File: src/rtl/hazard_unit_if.sv
// hazard_unit_if
//   Decode/Execute-side signals exchanged between the core pipeline and the
//   hazard controller.
//   master : the pipeline; drives the Decode fields and PCSrcE, receives the
//            forwarding selects and stall/flush controls.
//   slave  : the hazard unit.
//   Signals: Rs1D, Rs2D, RdD, RegWriteD, ResultSrcD, PCSrcE (to hazard unit)
//            ForwardAE, ForwardBE, StallF, StallD, FlushD, FlushE (from it)
interface hazard_unit_if #(
    parameter int REG_ADDR_WIDTH = 5
);
    logic [REG_ADDR_WIDTH-1:0] Rs1D;
    logic [REG_ADDR_WIDTH-1:0] Rs2D;
    logic [REG_ADDR_WIDTH-1:0] RdD;
    logic                      RegWriteD;
    logic [1:0]                ResultSrcD;
    logic                      PCSrcE;
    logic [1:0]                ForwardAE;
    logic [1:0]                ForwardBE;
    logic                      StallF;
    logic                      StallD;
    logic                      FlushD;
    logic                      FlushE;

    modport master (
        output Rs1D, Rs2D, RdD, RegWriteD, ResultSrcD, PCSrcE,
        input  ForwardAE, ForwardBE, StallF, StallD, FlushD, FlushE
    );

    modport slave (
        input  Rs1D, Rs2D, RdD, RegWriteD, ResultSrcD, PCSrcE,
        output ForwardAE, ForwardBE, StallF, StallD, FlushD, FlushE
    );
endinterface

File: src/rtl/hazard_unit.sv
// hazard_unit
//   Hazard controller for the five-stage RV32I pipeline. Tracks a shadow copy
//   of the register addresses and write-back controls for E, M and W, and
//   from that plus the current Decode fields produces the Execute operand
//   forwarding selects and the Fetch/Decode/Execute stall/flush controls.
//
//   Ports:
//     clk  - rising-edge clock
//     rst  - synchronous active-high reset; all outputs forced to 0 while high
//     hz   - hazard_unit_if.slave (Decode fields, PCSrcE in; selects,
//            stall/flush out)
//
//   Build option HAZARD_FORWARD_EN:
//     defined   - M/W forwarding plus a one-bubble load-use stall
//     undefined - no forwarding (selects stay 00); any dependency on an
//                 in-flight E or M writer stalls Decode instead
module hazard_unit #(
    parameter int REG_ADDR_WIDTH = 5
) (
    input  logic         clk,
    input  logic         rst,
    hazard_unit_if.slave hz
);

    localparam logic [REG_ADDR_WIDTH-1:0] X0 = '0;

    // Shadow pipeline
    logic [REG_ADDR_WIDTH-1:0] r_rs1_e, r_rs2_e, r_rd_e;
    logic                      r_regwrite_e;
    logic [1:0]                r_resultsrc_e;
    logic [REG_ADDR_WIDTH-1:0] r_rd_m;
    logic                      r_regwrite_m;
    logic [REG_ADDR_WIDTH-1:0] r_rd_w;
    logic                      r_regwrite_w;

    logic [1:0] w_fwd_a;
    logic [1:0] w_fwd_b;
    logic       w_hazard;   // data hazard needing a Decode stall + E bubble
    logic       w_stall;
    logic       w_flush_e;

    // A taken branch discards the Decode instruction, so it wins over any stall.
    assign w_stall   = w_hazard & ~hz.PCSrcE;
    assign w_flush_e = w_hazard | hz.PCSrcE;

`ifdef HAZARD_FORWARD_EN
    always_comb begin
        w_fwd_a = 2'b00;
        if (r_regwrite_m && (r_rd_m != X0) && (r_rd_m == r_rs1_e))
            w_fwd_a = 2'b10;
        else if (r_regwrite_w && (r_rd_w != X0) && (r_rd_w == r_rs1_e))
            w_fwd_a = 2'b01;
    end

    always_comb begin
        w_fwd_b = 2'b00;
        if (r_regwrite_m && (r_rd_m != X0) && (r_rd_m == r_rs2_e))
            w_fwd_b = 2'b10;
        else if (r_regwrite_w && (r_rd_w != X0) && (r_rd_w == r_rs2_e))
            w_fwd_b = 2'b01;
    end

    // Only a load in E is unresolvable by forwarding; one bubble moves it to
    // M, and from W its data reaches E through the 01 path.
    assign w_hazard = r_regwrite_e && (r_resultsrc_e == 2'b01) && (r_rd_e != X0) &&
                      ((r_rd_e == hz.Rs1D) || (r_rd_e == hz.Rs2D));
`else
    logic w_dep_rs1;
    logic w_dep_rs2;
    // Kept for a uniform shadow pipeline; without forwarding, W-stage
    // writers are covered by the register file's write-before-read.
    logic w_unused_nofwd;

    assign w_fwd_a = 2'b00;
    assign w_fwd_b = 2'b00;

    assign w_dep_rs1 = (hz.Rs1D != X0) &&
                       ((r_regwrite_e && (r_rd_e == hz.Rs1D)) ||
                        (r_regwrite_m && (r_rd_m == hz.Rs1D)));
    assign w_dep_rs2 = (hz.Rs2D != X0) &&
                       ((r_regwrite_e && (r_rd_e == hz.Rs2D)) ||
                        (r_regwrite_m && (r_rd_m == hz.Rs2D)));
    assign w_hazard  = w_dep_rs1 | w_dep_rs2;

    assign w_unused_nofwd = ^{r_resultsrc_e, r_rd_w, r_regwrite_w};
`endif

    always_ff @(posedge clk) begin
        if (rst) begin
            r_rs1_e       <= '0;
            r_rs2_e       <= '0;
            r_rd_e        <= '0;
            r_regwrite_e  <= 1'b0;
            r_resultsrc_e <= 2'b00;
            r_rd_m        <= '0;
            r_regwrite_m  <= 1'b0;
            r_rd_w        <= '0;
            r_regwrite_w  <= 1'b0;
        end else begin
            if (w_flush_e) begin
                r_rs1_e       <= '0;
                r_rs2_e       <= '0;
                r_rd_e        <= '0;
                r_regwrite_e  <= 1'b0;
                r_resultsrc_e <= 2'b00;
            end else begin
                r_rs1_e       <= hz.Rs1D;
                r_rs2_e       <= hz.Rs2D;
                r_rd_e        <= hz.RdD;
                r_regwrite_e  <= hz.RegWriteD;
                r_resultsrc_e <= hz.ResultSrcD;
            end
            r_rd_m       <= r_rd_e;
            r_regwrite_m <= r_regwrite_e;
            r_rd_w       <= r_rd_m;
            r_regwrite_w <= r_regwrite_m;
        end
    end

    // Outputs are quiet for the whole reset window.
    assign hz.ForwardAE = rst ? 2'b00 : w_fwd_a;
    assign hz.ForwardBE = rst ? 2'b00 : w_fwd_b;
    assign hz.StallF    = ~rst & w_stall;
    assign hz.StallD    = ~rst & w_stall;
    assign hz.FlushD    = ~rst & hz.PCSrcE;
    assign hz.FlushE    = ~rst & w_flush_e;

endmodule

File: src/flat_wrapper.sv
// flat-port wrapper written by rule: the top's interface ports become plain ports
module hazard_unit_flat 
#(
    parameter int REG_ADDR_WIDTH = 5
)
  (clk, rst, hz_Rs1D, hz_Rs2D, hz_RdD, hz_RegWriteD, hz_ResultSrcD, hz_PCSrcE, hz_ForwardAE, hz_ForwardBE, hz_StallF, hz_StallD, hz_FlushD, hz_FlushE);
  hazard_unit_if #(.REG_ADDR_WIDTH(REG_ADDR_WIDTH)) hz_i ();
  input  logic clk;
  input  logic rst;
  input wire logic [$bits(hz_i.Rs1D)-1:0] hz_Rs1D;
  input wire logic [$bits(hz_i.Rs2D)-1:0] hz_Rs2D;
  input wire logic [$bits(hz_i.RdD)-1:0] hz_RdD;
  input wire logic [$bits(hz_i.RegWriteD)-1:0] hz_RegWriteD;
  input wire logic [$bits(hz_i.ResultSrcD)-1:0] hz_ResultSrcD;
  input wire logic [$bits(hz_i.PCSrcE)-1:0] hz_PCSrcE;
  output wire logic [$bits(hz_i.ForwardAE)-1:0] hz_ForwardAE;
  output wire logic [$bits(hz_i.ForwardBE)-1:0] hz_ForwardBE;
  output wire logic [$bits(hz_i.StallF)-1:0] hz_StallF;
  output wire logic [$bits(hz_i.StallD)-1:0] hz_StallD;
  output wire logic [$bits(hz_i.FlushD)-1:0] hz_FlushD;
  output wire logic [$bits(hz_i.FlushE)-1:0] hz_FlushE;
  assign hz_i.Rs1D = hz_Rs1D;
  assign hz_i.Rs2D = hz_Rs2D;
  assign hz_i.RdD = hz_RdD;
  assign hz_i.RegWriteD = hz_RegWriteD;
  assign hz_i.ResultSrcD = hz_ResultSrcD;
  assign hz_i.PCSrcE = hz_PCSrcE;
  assign hz_ForwardAE = hz_i.ForwardAE;
  assign hz_ForwardBE = hz_i.ForwardBE;
  assign hz_StallF = hz_i.StallF;
  assign hz_StallD = hz_i.StallD;
  assign hz_FlushD = hz_i.FlushD;
  assign hz_FlushE = hz_i.FlushE;
  hazard_unit #(.REG_ADDR_WIDTH(REG_ADDR_WIDTH)) u_core (.clk(clk), .rst(rst), .hz(hz_i));
endmodule
File: config.mk
export PLATFORM = asap7
export DESIGN_NAME = hazard_unit_flat
export DESIGN_NICKNAME = d
export VERILOG_FILES = /design/src/rtl/hazard_unit_if.sv /design/src/rtl/hazard_unit.sv /design/src/flat_wrapper.sv
export SDC_FILE = /design/constraint.sdc
export NUM_CORES = 1
export LEC_CHECK = 0
export ABC_CLOCK_PERIOD_IN_PS = 610
export BUFFER_PORTS_ARGS = -buffer_cell BUFx2_ASAP7_75t_R
export CORE_MARGIN = 1
export CORE_UTILIZATION = 50
export CORNER = TC
export CTS_CLUSTER_DIAMETER = 50
export DETAILED_ROUTE_END_ITERATION = 10
export GPL_TIMING_DRIVEN = 0
export PLACE_DENSITY = 0.86
export RECOVER_POWER = 25
export SETUP_SLACK_MARGIN = 2.0
export SYNTH_ARGS = -nofsm -noshare
export SYNTH_HDL_FRONTEND = slang
export SYNTH_SLANG_ARGS = --single-unit
File: constraint.sdc
# times in ps, capacitances in fF
create_clock -name clk -period 610 [get_ports clk]
set_clock_uncertainty 10 [all_clocks]
set_input_delay 30.5 -clock clk [delete_from_list [all_inputs] [get_ports clk]]
set_output_delay 30.5 -clock clk [all_outputs]
set_load 2 [all_outputs]
Word level (Yosys, flattened, before mapping)
Index checks and enable logic that the tools add are counted.
{"block": "op_classes", "n_bitwise": 8, "div": 0, "n_shift": 0, "add_sub_neg": 0, "n_lt_le_gt_ge": 0, "n_reduce_logical": 11, "muxes": 0, "multipliers": 0, "n_eq_ne": 4}
{"operator": "equality test 5 bit", "count": 4}
{"operator": "nonzero test 5 bit", "count": 2}
{"operator": "logical AND 1 bit", "count": 6}
{"operator": "bitwise AND 1 bit", "count": 4}
{"operator": "logical OR 1 bit", "count": 2}
{"operator": "NOT 1 bit", "count": 2}
{"operator": "OR 1 bit", "count": 2}
{"operator": "OR reduction 2 bit", "count": 1}
{"block": "totals", "memories": 0, "rom_bits": 0, "regBits": 12, "word_cells": 27, "latchBits": 0, "ramBits": 0, "output_inout_bits": 8}

Longest topological paths before layout
Gate-level depths: netlist of the first run.
{"block": "depth", "ltp_word": 7, "mapped_depth": 5}

Worst setup path after synthesis of the first run
No wires, ideal clock.
{"block": "synth_timing", "path_type": "register -> output", "start": "reg u_core.r_rd_e[4]", "end": "out hz_StallF", "path_buffers": 1, "path_stages_with_launch": 6, "arrival_time_ps": 222.5, "required_ps": 569.5, "setup_slack_ps": 347.0, "path_cell_list": "DFFHQNx1 > XOR2x2 > AND5x1 > AO22x1 > OA21x2 > BUFx2"}
{"block": "synth_via", "elab_chain_cells": 7, "word_cells_on_any_way": 11, "cone_classes": "2 x eq/ne; 3 x bitwise; 6 x reduce/logical"}
{"element": "start: declaration", "line": "hazard_unit.sv:28", "source": "logic [REG_ADDR_WIDTH-1:0] r_rs1_e, r_rs2_e, r_rd_e;"}
{"element": "start signal: assignment", "line": "hazard_unit.sv:109", "source": "r_rd_e <= hz.RdD;"}
{"element": "equality test 5 bit, on equally long branches", "line": "hazard_unit.sv:78, hazard_unit.sv:81"}
{"element": "logical AND 1 bit, on equally long branches", "line": "hazard_unit.sv:78, hazard_unit.sv:81"}
{"element": "logical OR 1 bit, on equally long branches", "line": "hazard_unit.sv:78, hazard_unit.sv:81"}
{"element": "logical AND 1 bit, on equally long branches", "line": "hazard_unit.sv:77, hazard_unit.sv:80"}
{"element": "OR 1 bit (*)", "line": "hazard_unit.sv:83", "source": "assign w_hazard = w_dep_rs1 | w_dep_rs2;"}
{"element": "bitwise AND 1 bit (*)", "line": "hazard_unit.sv:43", "source": "assign w_stall = w_hazard & ~hz.PCSrcE;"}
{"element": "bitwise AND 1 bit (*)"}
{"element": "end: declaration", "line": "flat_wrapper.sv:18", "source": "output wire logic [$bits(hz_i.StallF)-1:0] hz_StallF;"}
Mark *: on every way between the ends. The rest lies on a longest branch, timed or not.

Final worst setup path of the first run
{"block": "layout_timing", "start": "reg u_core.r_rd_e[2]", "end": "out hz_StallF"}
{"block": "layout_via", "elab_chain_cells": 7, "word_cells_on_any_way": 11, "cone_classes": "2 x eq/ne; 3 x bitwise; 6 x reduce/logical"}
{"element": "equality test 5 bit, on equally long branches", "line": "hazard_unit.sv:78, hazard_unit.sv:81"}
{"element": "logical AND 1 bit, on equally long branches", "line": "hazard_unit.sv:78, hazard_unit.sv:81"}
{"element": "logical OR 1 bit, on equally long branches", "line": "hazard_unit.sv:78, hazard_unit.sv:81"}
{"element": "logical AND 1 bit, on equally long branches", "line": "hazard_unit.sv:77, hazard_unit.sv:80"}
{"element": "OR 1 bit (*)", "line": "hazard_unit.sv:83"}
{"element": "bitwise AND 1 bit (*)", "line": "hazard_unit.sv:43"}
{"element": "bitwise AND 1 bit (*)", "line": "hazard_unit.sv:123", "source": "assign hz.StallF = ~rst & w_stall;"}
Marked as above.

==> results.ini, run 1 <==
[worst_setup_path]
crit_chain = XOR2x2 -> AND5x1 -> AO22x1 -> OA21x2 -> BUFx2 -> BUFx2
crit_type = flop to output port
required_ps = 570
cp_max_fo = 3
cp-end-kind = output port
arrival_ps = 290
cpPeakStageDelay_ps = 68
ff2ff_path_depth = 4
crit_path_frequent_cell = BUFx2
r2r_setup_slack_ps = 384
r2r_start = u_core.r_rd_e[2]$_SDFF_PP0_
critPathSlowestCell = DFFHQNx1
startpoint_type = flop
timing.rr.end = u_core.r_rd_e[4]$_SDFF_PP0_
startpoint = u_core.r_rd_e[2]$_SDFF_PP0_

[min_path]
worstHoldStart = rst
hp-class = input pin to flop
hold_path_end = u_core.r_regwrite_m$_SDFF_PP0_
holdPathStages = 2

[sta]
min_period_ps = 330
tightest_slew_ps = 51.4
rsz0062_at_grt = no
setup_viol = 0
hold_viol_final = 0
slew_headroom_pct = 83.9
tns_ps = 0
max_freq_mhz = 3030
period_share_pct = 54.2
drv_slew = 0

[floorplanning]
rows = 16
dieArea_um2 = 43.5
ioPinCount = 29
die_h_um = 6.59
floorplan.initialDensity_pct = 53.9
fp.dieW_um = 6.59
core_um2 = 19.6

[routing]
wl_m2_um = 58
drt_iter0_drc = 0
vias = 782
remaining_drc_errors = 0
routed_wl_um = 195
detail-route-antenna-nets = 0
wl_m4_um = 22
routed-wl-m3_um = 91
viasPerCell = 5.79
drt-pass1-iter-count = 1
wl_per_cell_um = 1.44

[global_routing]
grt_max_degree = 9
grt_pass1_wl_um = 321
grt_overflow = 0
first_global_vias = 805
track_usage_pct = 6.23

[power_and_ir_drop]
ir_worst_vdd_mv = 0.934
leakage_nw = 10.5
power.total_uw = 49.0
power.density_mw_per_mm2 = 3550

[synthesis]
synth_area_um2 = 10.6
yosys.cell_types.count = 15
netlist_instances = 70
ys_ff_latch = 12
avgSynthCellArea_um2 = 0.151
ys_warn_count = 1
ys_seq_area_share_pct = 33.1

[finish]
area_delta_synth_final_pct = 30.8
drive_gt1_share_pct = 63.1
stdcell_area_um2 = 13.8
diodes = 0
fin_nets = 126

[outcome]
status = complete, no violations

[placement]
place_area_um2 = 13.2
hpwl_um = 170
place_congestion = 0.485
port_buffers = 21

[clocking]
htreeDepth = 1
cts_setup_buffers = 0
cts_tree = built
insertion_delay_ps = 40
cts.clk_slew.worst_paths_ps = 21
clockBufferDepth = 2
cts_buffers = 3
cts_sinks = 12
cts-root-buf = BUFx2

[job]
cap_violations = 0

metal layers:
layer | GRT usage, % | share of wire, % | vias up
M1 | - | - | 306
M2 | 10.1 | 30 | 392
M3 | 12.4 | 47 | 59
M4 | 3.27 | 11 | 25
M5 | 5.07 | 12 | 0
M6 | 0 | 0 | 0
M7 | 0 | 0 | -
state kept, by name, indices dropped and copies added, names as in the netlist:
signal               flops
u_core.r_regwrite_e      1
u_core.r_rd_e            5
u_core.r_rd_m            5
u_core.r_regwrite_m      1
where the power goes:
group | leakage (nW) | internal (mW) | switching, mW
Sequential | 2.67 | 0.0241 | 0.000904
Combinational | 7.66 | 0.00769 | 0.00450
Clock | 0.205 | 0.00507 | 0.00679
Total | 10.5 | 0.0368 | 0.0122
logic make-up after synthesis:
family,synth area share (%)
AOI/OAI and AO/OA,8.29
xor gates and xnor gates,30.4
buffers and inverters,4.56
DFF,33.1
other,0.414
and+or+nand+nor,23.2
repair_timing:
action | in CTS | in global routing
hold buffers | 6 | 0
endpoints found under the hold margin | 6 | 0
gates resized for setup | 0 | 0
metrics by stage:
stage	hold WS, ps	util, %	instances	setup WS, ps
after floorplan	23.7	-	73	347
after global placement	40.7	67.1	126	328
after detailed placement	40.9	67.1	126	328
after CTS	4.35	70.5	135	281
after global routing	3.85	70.5	135	273
final	3.37	70.5	135	280
cell usage after synthesis, drive strengths merged:
cell type,count,share of area (%)
XOR2,16,24
TIELO,1,0.41
NOR2,11,9.1
AOI22,2,2.8
INV,1,0.41
AO22,2,2.5
BUF,6,4.1
OA31,1,2.1
AND4,6,6.6
XNOR2,4,6.1
OR5,2,2.2
DFFHQN,12,33
OA21,1,0.97
AND2,1,0.83
AND5,4,4.4
area by class of cell:
type	instances	area, um2
Buffer	6	0.437
Clock buffer	3	0.219
Fill cell	103	5.79
Inverter	1	0.0437
Multi-Input combinational cell	50	6.53
Sequential cell	12	3.50
Tap cell	32	0.933
Tie cell	4	0.175
Timing Repair Buffer	27	1.97
worst max-delay path by stage:
| stage | to | slack (ps) | cells past startpoint |
|---|---|---|---|
| 6_report | hz_StallF | 280 | 6 |
| 5_1_grt | hz_StallF | 273 | 6 |
| 4_1_cts | hz_StallF | 281 | 6 |
| 3_5_place_dp | hz_StallF | 328 | 6 |
| 3_3_place_gp | hz_StallF | 328 | 6 |
| 2_1_floorplan | hz_StallF | 347 | 5 |
layout by cell type (no fill, tap or decap):
cell type,count
AND5x1,4
TIELOx1,4
OR5x1,2
BUFx2,36
AND2x2,1
INVx1,1
NOR2x1,11
DFFHQNx1,12
AO22x1,2
XNOR2x2,4
OA21x2,1
AND4x2,6
OA31x2,1
XOR2x2,16
AOI22x1,2
worst max-delay path: cells and delay by family, from the launching register on:
kind                   cells  cell delay, ps
AO/OA/AOI/OAI              2              57
flip-flops                 1              68
AND/OR/NAND/NOR            1              46
XOR/XNOR                   1              40
buffers and inverters      2              37
Note: power is estimated with default switching activity, not from simulation.
==> run 2: changes to the inputs <==
--- a/config.mk
+++ b/config.mk
@@ -5,15 +5,15 @@
 export SDC_FILE = /design/constraint.sdc
 export NUM_CORES = 1
 export LEC_CHECK = 0
-export ABC_CLOCK_PERIOD_IN_PS = 610
+export ABC_CLOCK_PERIOD_IN_PS = 330
 export BUFFER_PORTS_ARGS = -buffer_cell BUFx2_ASAP7_75t_R
 export CORE_MARGIN = 1
-export CORE_UTILIZATION = 50
+export CORE_UTILIZATION = 49
 export CORNER = TC
 export CTS_CLUSTER_DIAMETER = 50
 export DETAILED_ROUTE_END_ITERATION = 10
 export GPL_TIMING_DRIVEN = 0
-export PLACE_DENSITY = 0.86
+export PLACE_DENSITY = 0.85
 export RECOVER_POWER = 25
 export SETUP_SLACK_MARGIN = 2.0
 export SYNTH_ARGS = -nofsm -noshare
==> constraint.sdc (replaced) <==
# times in ps, capacitances in fF
create_clock -name clk -period 330 [get_ports clk]
set_clock_uncertainty 10 [all_clocks]
set_input_delay 16.5 -clock clk [delete_from_list [all_inputs] [get_ports clk]]
set_output_delay 16.5 -clock clk [all_outputs]
set_load 2 [all_outputs]
==> run 2 against run 1 <==
Against the previous run: cell count is 5.2% higher; global-route usage down 0.31 points; die area grew 1.4%; hold slack improved by 2.0 ps; critical path depth unchanged; critical path type unchanged; critical endpoint unchanged; largest power group unchanged; highest routed layer unchanged.
==> results.ini, run 2 (synthesis gave the netlist of run 1 again) <==
[floorplanning]
die_h_um = 6.64
dieArea_um2 = 44.1
fp.dieW_um = 6.64
core_um2 = 19.8
rows = 16
floorplan.initialDensity_pct = 53.2
ioPinCount = 29

[sta]
max_freq_mhz = 3170
rsz0062_at_grt = no
tns_ps = 0
slew_headroom_pct = 84.0
setup_viol = 0
hold_viol_final = 0
tightest_slew_ps = 51.1
min_period_ps = 315
period_share_pct = 95.5
drv_slew = 0

[clocking]
cts.clk_slew.worst_paths_ps = 21
cts-root-buf = BUFx2
cts-resized-gates = 0
cts_tree = built
clockBufferDepth = 2
cts_buffers = 3
htreeDepth = 1
cts_sinks = 12
insertion_delay_ps = 40

[worst_setup_path]
crit_path_frequent_cell = BUFx2
cp_max_fo = 3
crit_type = flop to output port
critPathSlowestCell = DFFHQNx1
critPathBufInv = 2
crit_chain = XOR2x2 -> AND5x1 -> AO22x1 -> OA21x2 -> BUFx2 -> BUFx2
arrival_ps = 289
required_ps = 304
cpLargestDelayFamily = flip-flops
cp-end-kind = output port
cpPeakStageDelay_ps = 67
startpoint_type = flop

[routing]
vias = 753
wl_per_cell_um = 1.38
wl_m4_um = 21
routed-wl-m3_um = 95
drt-pass1-iter-count = 4
viasPerCell = 5.30
drt_iter0_drc = 20
wl_m2_um = 62
detail-route-antenna-nets = 0
remaining_drc_errors = 0
routed_wl_um = 196

[placement]
place_congestion = 0.482
place_area_um2 = 13.2
port_buffers = 21
hpwl_um = 170

[power_and_ir_drop]
power.density_mw_per_mm2 = 6430
leakage_nw = 11.0
ir_worst_vdd_mv = 2.00

[min_path]
hp-class = input pin to flop

[finish]
final_common_cell = BUFx2
area_delta_synth_final_pct = 35.6
top_regs = u_core.r_rd_e x5, u_core.r_rd_m x5
stdcell_area_um2 = 14.3
fin_nets = 133
mostFrequentLayoutCells = BUFx2, XOR2x2, DFFHQNx1
diodes = 0
drive_gt1_share_pct = 65.5

[global_routing]
first_global_vias = 854
grt_max_degree = 9
grt_pass1_wl_um = 322
track_usage_pct = 5.92
grt_overflow = 0

[outcome]
status = complete, no violations

[job]
cap_violations = 0

run 2: cell count changes in the layout (fill, tap and decap cells not counted), sizes merged:
cell / previous run / this run
BUF: 36 / 43
run 2: final timing paths:
path	from	slack, ps	cells after the start	end
setup reg to reg	u_core.r_rd_e[2]$_SDFF_PP0_	105	4	u_core.r_rd_e[0]$_SDFF_PP0_
hold reg to reg	u_core.r_rd_e[1]$_SDFF_PP0_	54	1	u_core.r_rd_m[1]$_SDFF_PP0_
hold / removal	rst	5	3	u_core.r_rd_m[1]$_SDFF_PP0_
setup / recovery	u_core.r_rd_e[2]$_SDFF_PP0_	15	6	hz_StallF
run 2: repair_timing:
item                                   4_1_cts  5_1_grt
setup buffers                                0        0
endpoints found under the hold margin       12        1
hold buffers                                12        1
run 2: where the power goes:
group	switching [mW]	internal [mW]	leakage, nW
registers	0.00164	0.0445	2.67
logic	0.00857	0.0153	8.14
clock network	0.0127	0.00939	0.205
run 2: metal layers:
layer	track usage, %	vias to the layer above	part of all wire [%]
M6	0	0	0
M2	9.23	376	32
M1	-	319	-
M7	0	-	0
M5	3.11	0	8.2
M3	13.2	41	48
M4	3.33	17	11
run 2: cell type report:
| class | instances | area (um2) |
|---|---|---|
| buffer | 6 | 0.437 |
| clock buffer | 3 | 0.219 |
| fill | 98 | 5.51 |
| inverter | 1 | 0.0437 |
| multi-input combinational | 50 | 6.53 |
| sequential | 12 | 3.50 |
| tap | 32 | 0.933 |
| tie | 4 | 0.175 |
| timing repair buffer | 34 | 2.48 |
run 2: stage by stage:
| step | hold slack (ps) | util [%] | setup WS [ps] | power [mW] | std cells |
|---|---|---|---|---|---|
| after floorplan | 9.72 | - | 81.0 | 0.0624 | 73 |
| after global placement | 26.7 | 66.3 | 62.7 | 0.0687 | 126 |
| after detailed placement | 26.8 | 66.3 | 61.4 | 0.0690 | 126 |
| after CTS | 0.370 | 71.8 | 14.1 | 0.0919 | 141 |
| after global routing | 5.81 | 72.2 | 5.79 | 0.0944 | 142 |
| final | 5.33 | 72.2 | 14.9 | 0.0921 | 142 |
run 2: tightest hold or removal path, stage by stage:
cell and delay [ps]:
BUFx2 13, BUFx2 26, NOR2x1 13
